==> src/rtl/tcp_vlg_ack_rx.sv <==
// Remote-ack processor: tracks cumulative ack/window, counts duplicate acks for fast retransmit
// and runs the retransmission timer. Define TCP_VLG_RTO_BACKOFF_EN for exponential RTO backoff.
module tcp_vlg_ack_rx #(
   parameter int RTO_TICKS = 2500,
   parameter int DUP_ACKS  = 3,
   parameter int VERBOSE   = 0
) (
   input  logic                          clk_i,
   input  logic                          rst_i,
   input  logic                          connected_i,
   input  logic                          init_i,
   input  logic [31:0]                   init_ack_i,
   input  logic [15:0]                   init_wnd_i,
   input  logic [31:0]                   loc_seq_i,
   input  logic                          rx_val_i,
   input  logic                          rx_ack_flag_i,
   input  logic [31:0]                   rx_ack_i,
   input  logic [15:0]                   rx_pld_len_i,
   input  logic [15:0]                   rx_wnd_i,
   output logic [31:0]                   rem_ack_o,
   output logic [15:0]                   rem_wnd_o,
   output logic                          acked_upd_o,
   output logic [$clog2(DUP_ACKS+1)-1:0] dup_cnt_o,
   output logic                          fast_rtx_o,
   output logic                          rto_o,
   input  logic                          rtx_done_i
);
   localparam int DW = $clog2(DUP_ACKS + 1);
`ifdef TCP_VLG_RTO_BACKOFF_EN
   localparam int TW = $clog2(8 * RTO_TICKS + 1);
`else
   localparam int TW = $clog2(RTO_TICKS + 1);
`endif
   localparam logic [DW-1:0] DUP_MAX  = DW'(DUP_ACKS);
   localparam logic [TW-1:0] RTO_BASE = TW'(RTO_TICKS);

   logic [31:0]   rem_ack_q, rem_ack_d;
   logic [15:0]   rem_wnd_q, rem_wnd_d;
   logic          acked_upd_q, acked_upd_d;
   logic [DW-1:0] dup_cnt_q, dup_cnt_d;
   logic          fast_rtx_q, fast_rtx_d;
   logic          rto_q, rto_d;
   logic [TW-1:0] timer_q, timer_d, limit_s;
   logic [31:0]   d_s, o_s;
   logic          eval_s, new_ack_s, dup_s, wnd_upd_s;
`ifdef TCP_VLG_RTO_BACKOFF_EN
   logic [1:0]    bo_q, bo_d;
`endif

   // VERBOSE only controls simulation displays; nothing in the datapath depends on it.
   if (VERBOSE != 0) begin : g_verbose
   end

   // Sequence-space distances are modulo 2^32, so plain wrapping subtraction is exact.
   assign d_s       = rx_ack_i - rem_ack_q;
   assign o_s       = loc_seq_i - rem_ack_q;
   assign eval_s    = rx_val_i && rx_ack_flag_i && connected_i;
   assign new_ack_s = eval_s && (d_s != 32'd0) && (d_s <= o_s);
   assign dup_s     = eval_s && (d_s == 32'd0) && (rx_pld_len_i == 16'd0) &&
                      (o_s != 32'd0) && (rx_wnd_i == rem_wnd_q);
   assign wnd_upd_s = eval_s && (d_s == 32'd0) && !dup_s;
`ifdef TCP_VLG_RTO_BACKOFF_EN
   assign limit_s   = RTO_BASE << bo_q;
`else
   assign limit_s   = RTO_BASE;
`endif

   // Next-state: init > disconnect > new ack > rtx_done > dup/timer events.
   always_comb begin
      rem_ack_d   = rem_ack_q;
      rem_wnd_d   = rem_wnd_q;
      acked_upd_d = 1'b0;
      dup_cnt_d   = dup_cnt_q;
      fast_rtx_d  = fast_rtx_q;
      rto_d       = rto_q;
      timer_d     = timer_q;
`ifdef TCP_VLG_RTO_BACKOFF_EN
      bo_d        = bo_q;
`endif
      if (init_i) begin
         rem_ack_d  = init_ack_i;
         rem_wnd_d  = init_wnd_i;
         dup_cnt_d  = '0;
         fast_rtx_d = 1'b0;
         rto_d      = 1'b0;
         timer_d    = '0;
`ifdef TCP_VLG_RTO_BACKOFF_EN
         bo_d       = 2'd0;
`endif
      end else if (!connected_i) begin
         dup_cnt_d  = '0;
         fast_rtx_d = 1'b0;
         rto_d      = 1'b0;
         timer_d    = '0;
      end else if (new_ack_s) begin
         rem_ack_d   = rx_ack_i;
         rem_wnd_d   = rx_wnd_i;
         acked_upd_d = 1'b1;
         dup_cnt_d   = '0;
         fast_rtx_d  = 1'b0;
         rto_d       = 1'b0;
         timer_d     = '0;
`ifdef TCP_VLG_RTO_BACKOFF_EN
         bo_d        = 2'd0;
`endif
      end else begin
         if (wnd_upd_s) begin
            rem_wnd_d = rx_wnd_i;
         end else begin
            rem_wnd_d = rem_wnd_q;
         end
         if (rtx_done_i) begin
            fast_rtx_d = 1'b0;
            rto_d      = 1'b0;
            timer_d    = '0;
         end else begin
            // Saturated counter means this episode already requested its fast retransmit.
            if (dup_s && (dup_cnt_q != DUP_MAX)) begin
               dup_cnt_d  = dup_cnt_q + DW'(1);
               fast_rtx_d = (dup_cnt_q == (DUP_MAX - DW'(1))) ? 1'b1 : fast_rtx_q;
            end else begin
               dup_cnt_d  = dup_cnt_q;
            end
            if ((o_s != 32'd0) && !rto_q) begin
               if (timer_q == (limit_s - TW'(1))) begin
                  rto_d   = 1'b1;
                  timer_d = '0;
`ifdef TCP_VLG_RTO_BACKOFF_EN
                  bo_d    = (bo_q == 2'd3) ? 2'd3 : (bo_q + 2'd1);
`endif
               end else begin
                  timer_d = timer_q + TW'(1);
               end
            end else begin
               timer_d = '0;
            end
         end
      end
   end

   // State registers with synchronous active-low reset.
   always_ff @(posedge clk_i) begin
      if (!rst_i) begin
         rem_ack_q   <= 32'd0;
         rem_wnd_q   <= 16'd0;
         acked_upd_q <= 1'b0;
         dup_cnt_q   <= '0;
         fast_rtx_q  <= 1'b0;
         rto_q       <= 1'b0;
         timer_q     <= '0;
`ifdef TCP_VLG_RTO_BACKOFF_EN
         bo_q        <= 2'd0;
`endif
      end else begin
         rem_ack_q   <= rem_ack_d;
         rem_wnd_q   <= rem_wnd_d;
         acked_upd_q <= acked_upd_d;
         dup_cnt_q   <= dup_cnt_d;
         fast_rtx_q  <= fast_rtx_d;
         rto_q       <= rto_d;
         timer_q     <= timer_d;
`ifdef TCP_VLG_RTO_BACKOFF_EN
         bo_q        <= bo_d;
`endif
      end
   end

   assign rem_ack_o   = rem_ack_q;
   assign rem_wnd_o   = rem_wnd_q;
   assign acked_upd_o = acked_upd_q;
   assign dup_cnt_o   = dup_cnt_q;
   assign fast_rtx_o  = fast_rtx_q;
   assign rto_o       = rto_q;

endmodule
==> config.mk <==
export PLATFORM = asap7
export DESIGN_NAME = tcp_vlg_ack_rx
export DESIGN_NICKNAME = d
export VERILOG_FILES = /design/src/rtl/tcp_vlg_ack_rx.sv
export SDC_FILE = /design/constraint.sdc
export NUM_CORES = 1
export LEC_CHECK = 0
export ABC_CLOCK_PERIOD_IN_PS = 580
export BUFFER_PORTS_ARGS = -buffer_cell BUFx3_ASAP7_75t_R
export CAP_MARGIN = 10
export CORE_MARGIN = 1
export CORE_UTILIZATION = 59
export CORNER = BC
export CTS_CLUSTER_SIZE = 12
export DETAILED_ROUTE_END_ITERATION = 7
export HOLD_SLACK_MARGIN = 3.0
export PLACE_DENSITY = 0.95
export SETUP_SLACK_MARGIN = 30.0
export SLEW_MARGIN = 20
export SYNTH_ARGS = -nofsm -noshare
export SYNTH_HDL_FRONTEND = slang
export SYNTH_SLANG_ARGS = --single-unit
==> constraint.sdc <==
# times in ps, capacitances in fF
create_clock -name clk_i -period 580 [get_ports clk_i]
set_input_delay 87 -clock clk_i [delete_from_list [all_inputs] [get_ports clk_i]]
set_output_delay 87 -clock clk_i [all_outputs]
set_load 2 [all_outputs]
---- Word level (Yosys, flattened, before mapping) ----
Cells that the tools add are included.
cells by class
  reduce and logical (&&, ||, !) cells .... 29
  add/sub/neg operators ................... 4
  shifts and indexed selects .............. 0
  equal/unequal tests ..................... 4
  divide/modulo/power cells ............... 0
  mux-type cells .......................... 8
  multipliers ............................. 0
  order comparisons ....................... 1
  bitwise gates (word level) .............. 4
operator list
  kind                     count
  $mux W32                 3
  $mux W16                 4
  $reduce_bool A32 Y1      2
  $sub A32 B32 Y32         2
  $le A32 B32 Y1           1
  $logic_not A32 Y1        1
  $eq A16 B16 Y1           1
  $logic_not A16 Y1        1
  $add A12 B1 Y12 const B  1
  $eq A12 B12 Y1 const B   1
  $logic_and A1 B1 Y1      11
  $reduce_and A2 Y1        5
  $reduce_or A7 Y1         1
  $reduce_or A5 Y1         1
  $not A1 Y1               4
  $reduce_bool A2 Y1       2
  $reduce_or A4 Y1         1
  $reduce_bool A3 Y1       1
  $reduce_or A3 Y1         1
  $add A2 B1 Y2 const B    1
  $eq A2 B2 Y1 const B     1
  $logic_not A1 Y1         2
  $ne A2 B2 Y1 const B     1
  $mux W1                  1
word-level totals
  latch bits .............................. 0
  logic and storage cells ................. 57
  register bits ........................... 65
  ROM bits ................................ 0
  RAM bits ................................ 0
  input port bits ......................... 151
  output and inout bits ................... 53
  memories ................................ 0

---- Logic depth before layout (Yosys ltp) ----
  depth after elaboration ................. 12
  gate-level depth with buffers ........... 20
  depth with buffers taken out ............ 16

---- Worst setup path after synthesis ----
OpenSTA, ideal clock, no wires.
  path kind ............................... input -> register
  start ................................... input port rx_ack_i[0]
  end ..................................... register timer_q[2]
  path slack .............................. 62.9 ps
  buffers on the path ..................... 3
  data arrival time ....................... 502.0 ps
  stages .................................. 19
  library setup time ...................... 15.1 ps
  data required time ...................... 564.9 ps
  cells stage by stage .................... BUFx3 > NOR2x1 > FAx1 > AO221x1 > AND5x2 > OA211x2 > OA211x2 > NOR3x1 > XOR2x2 > AND3x1 > AND5x1 > AND5x1 > OR2x2 > AO211x2 > OA211x2 > BUFx6f > AND4x1 > BUFx6f > AND3x4
on the way
  word-level cells in the longest chain between the ends .. 5
  elaborated cells on any way between the ends .. 6
  classes of those cells .................. add/sub (1); order compare (1); reduce/logical (4)
RTL lines
  what                                                                    RTL line  source
  start, declared                                                         17        input logic [31:0] rx_ack_i,
  $sub A32 B32 Y32 (*)                                                    55        assign d_s = rx_ack_i - rem_ack_q;
  parallel branches: the longest is 2 deep, another holds $le A32 B32 Y1  n/a
  $logic_and A1 B1 Y1 (*)                                                 58        assign new_ack_s = eval_s && (d_s != 32'd0) && (d_s <= o_s);
  $reduce_or A7 Y1 (no line) (*)                                          n/a
  end signal, assigned                                                    161       timer_q <= timer_d;
  end, declared                                                           43        logic [TW-1:0] timer_q, timer_d, limit_s;
Every way passes the cells marked *.
A chain may end at the register's enable or synchronous reset.

---- Final worst setup path ----
  start ................................... register rem_ack_q[1], in the netlist rem_ack_o[1]
  end ..................................... register rem_ack_q[8], in the netlist rem_ack_o[8]
on the way
  word-level cells in the longest chain between the ends .. 6
  elaborated cells on any way between the ends .. 8
  classes of those cells .................. add/sub (2); order compare (1); reduce/logical (5)
RTL lines
  what                                                                      RTL line  source
  start, declared                                                           37        logic [31:0] rem_ack_q, rem_ack_d;
  start signal, assigned                                                    155       rem_ack_q <= rem_ack_d;
  parallel branches: the longest is 3 deep, another holds $sub A32 B32 Y32  n/a
  $logic_and A1 B1 Y1 (*)                                                   58
  $reduce_bool A2 Y1 (no line) (*)                                          n/a
  $reduce_and A2 Y1 (no line) (*)                                           n/a
Marked as above.

==> impl_results.md <==
- CORE AREA: about 240 um^2
- Hold Buf Count CTS: 0
- PwrDens: 6045 nW/um^2
- Vias in the first global route: between 10,000 and 15,000
- Flop-to-flop setup slack: ~65 ps
- Die height: 17.74 um
- Crit path required time: between 600 and 700 ps
- Clock skew: approximately 3.6 ps
- Post-Place Cells: approximately 1,500
- Share of cells above drive strength 1: around 53%
- Final core occ: between 60 and 70%
- Worst-margin pin slew: 108.7 ps
- Final worst path period need: between 500 and 600 ps
- Hold Path Class: flip-flop to flip-flop
- M3 wire length: around 1800 um
- Critical Path Source Type: flip-flop
- M4 Routed Length: 444 um
- First-pass GRT wire length: between 5000 and 6000 um
- CTS sink count: 65
- Final wirelength: ~3700 um
- Synth unique cells: 47
- Cts repair resizes: 0
- Synth Cell Area: 146.1 um^2
- RSZ-0062 raised after global routing: false
- Worst-path clk slew: around 19 ps
- Overflow after GRT: 0
- Final #Nets: approximately 1,500
- Final setup viols: 0
- Cell count after synthesis: around 1,200
- Die W: 17.74 um
- CP Capture Type: flip-flop
- Post-CTS setup buffers: 0
- Clock network fraction of design power: between 10% and 20%
- N_diodes: 0
- Pint: approximately 610 uW
- Worst-path fanout max: 36
- I/O pins: slightly above 200
- DIE AREA: 314.5 um^2
- Most area-consuming cells after synthesis: DFFHQNx1, XOR2x2, XNOR2x2
- GPL Wtd Cong: ~0.66
- Buffers on Ports: ~200
- Main synth FF type: DFFHQNx1
- Worst skew pair latency: about 49 ps
- Vias: 12,860
- Post-route DRC violation count: 0
- TritonCTS clock tree: built
- Slew HR: about two thirds
- Leakage: about 120 nW
- Tot Pwr: approximately 1000 uW
- Largest net degree at the start of global routing: 52
- Top cells by count, synth: AND2x2, XOR2x2, AO21x1
- Syn Nets: ~1,400
- Outcome: complete, no violations
- Yosys reg bits: 65
- Maximum vdd drop: between 2000 and 3000 uV
- Highest Signal Layer: M5
- Crit path DAT: around 560 ps
- H-tree depth: 3
- Sum Neg Setup Slack: 0 ps
- Ys async rst share: 0%
- Gr usage total: between 10% and 20%
- Inserted Clock Buffers: 9
- Fillers: ~1,200
- Finished Layout Cells: 1,494
- Final hold violation count: 0
- Worst Setup Path Type: flip-flop to flip-flop
- CTS root buffer: BUFx4
- Count leader, synth: AND2x2
- Syn_area_per_cell: 0.1202 um^2
- Slew Limit Fails: 0
- Wire length per cell: ~2.4 um
- Initial DRT Pass Iterations: 4
- Maxcap violations: 0
- Synth top area share: between 10 and 15%
- # rows: 57
- Final worst-path cycle share: approximately nine tenths
- Syn-to-layout area delta: 12.84%
- CTS Buffer Depth: 2
- M2 wire length: between 1000 and 1500 um
- Hpwl dp: about 3000 um
- Yosys warnings: 1
- Initial core utilization: approximately three fifths
- Comb pwr share: a little over three fifths
- FMAX: 1.940 GHz
- Switch share: around 40%
- Sequential element share of the synthesized area: about 13%
- Reg power frac: approximately 21%
- Vias per cell: around 8.6
- NetSw: roughly 400 uW
- 1st-iter DRT viols: 428
- Routed Antenna Nets: 0
- Synth area leader: DFFHQNx1
==> state kept, by name, indices dropped and copies added (netlist names) <==
register	cells
acked_upd_o	1
rem_ack_o	32
rto_o	1
rem_wnd_o	16
fast_rtx_o	1
dup_cnt_o	2
timer_q	12
==> cells by family (layout without fill, tap and decap cells) <==
group                    count (synthesis)  count (layout)  synth area share (%)
AO/OA/AOI/OAI                          363             363                 28.81
XOR/XNOR                               175             175                 19.25
adder cells (fa/ha/maj)                 39              39                 3.603
buffers and inverters                  135             300                 5.798
flip-flops                              65              65                 12.97
AND/OR/NAND/NOR                        438             438                 29.56
==> worst max-delay path: stages (launching register included) <==
cell,delay (ps)
DFFHQNx1,61
INVx1,24
FAx1,35
AO221x1,27
AND5x2,35
OA211x2,26
OA211x2,23
NOR3x1,16
XOR2x2,32
XNOR2x1,18
AND5x1,30
AND3x1,22
NAND2x1,8
OR4x1,29
OA211x2,29
BUFx3,24
AO32x1,38
AO21x1,16
==> per-layer routing <==
metal | up-vias | track usage [%]
M6 | 0 | 0
M2 | 6745 | 29.17
M7 | - | 0
M5 | 0 | 4.502
M1 | 4814 | -
M4 | 183 | 3.433
M3 | 1118 | 27.99
==> metrics by stage <==
step           setup slack (ps)  instance area (um^2)  hold WS (ps)
6_report                  64.53                 164.9         46.78
3_5_place_dp              39.36                 162.4         46.67
3_3_place_gp              46.42                 162.4         46.18
2_1_floorplan             62.94                 146.1         44.52
4_1_cts                   72.73                 164.9         47.07
5_1_grt                   52.25                 164.9         49.16
==> power groups by stage <==
stage	registers, mW	clock network, mW	logic (mW)
floorplan	0.196	0	0.540
global placement	0.210	0	0.611
detailed placement	0.210	0	0.619
CTS	0.204	0.165	0.621
global route	0.205	0.170	0.645
finish	0.204	0.165	0.627
==> final timing paths <==
| kind | start | end | cells past startpoint |
|---|---|---|---|
| setup / recovery | rem_ack_o[1]$_SDFFE_PN0P_ | rem_ack_o[8]$_SDFFE_PN0P_ | 17 |
| hold / removal | fast_rtx_o$_SDFFE_PP0P_ | fast_rtx_o$_SDFFE_PP0P_ | 2 |
| setup reg to reg | rem_ack_o[1]$_SDFFE_PN0P_ | rem_ack_o[8]$_SDFFE_PN0P_ | 17 |
| hold reg to reg | fast_rtx_o$_SDFFE_PP0P_ | fast_rtx_o$_SDFFE_PP0P_ | 2 |
==> cell usage in the layout, fill, tap and decap left out, types with 4 or more instances in the layout <==
master,netlist,final
AO32x1,38,38
OR3x1,41,41
BUFx3,12,206
AND3x4,7,7
MAJx2,37,37
AO221x1,36,36
NAND3x1,7,7
OA22x2,4,4
INVx1,78,78
NAND2x1,50,50
OAI22x1,5,5
DFFHQNx1,65,65
AND3x1,45,45
AOI211x1,5,5
OA211x2,73,73
AOI21x1,11,11
OR4x1,19,19
XNOR2x1,4,4
OA21x2,35,35
XOR2x2,109,109
NOR3x1,18,18
AO21x1,104,104
AND2x2,113,113
OR5x1,11,11
AO22x1,10,10
OA31x2,5,5
NOR2x1,26,26
OAI21x1,22,22
OR2x2,44,44
XNOR2x2,62,62
AND4x1,40,40
BUFx4,0,9
AND5x1,12,12
OA222x2,5,5
==> layout make-up <==
type                            count  area, um^2  share of cell area [%]
Timing Repair Buffer              206       18.02                   10.93
Multi-Input combinational cell   1015       118.7                   71.98
Sequential cell                    65       18.95                   11.50
Inverter                           78       3.412                   2.070
Clock inverter                      5      0.6853                  0.4157
Clock buffer                       11       1.793                   1.088
Tap cell                          114       3.324                   2.016
Note: power is estimated with default switching activity, not from simulation.
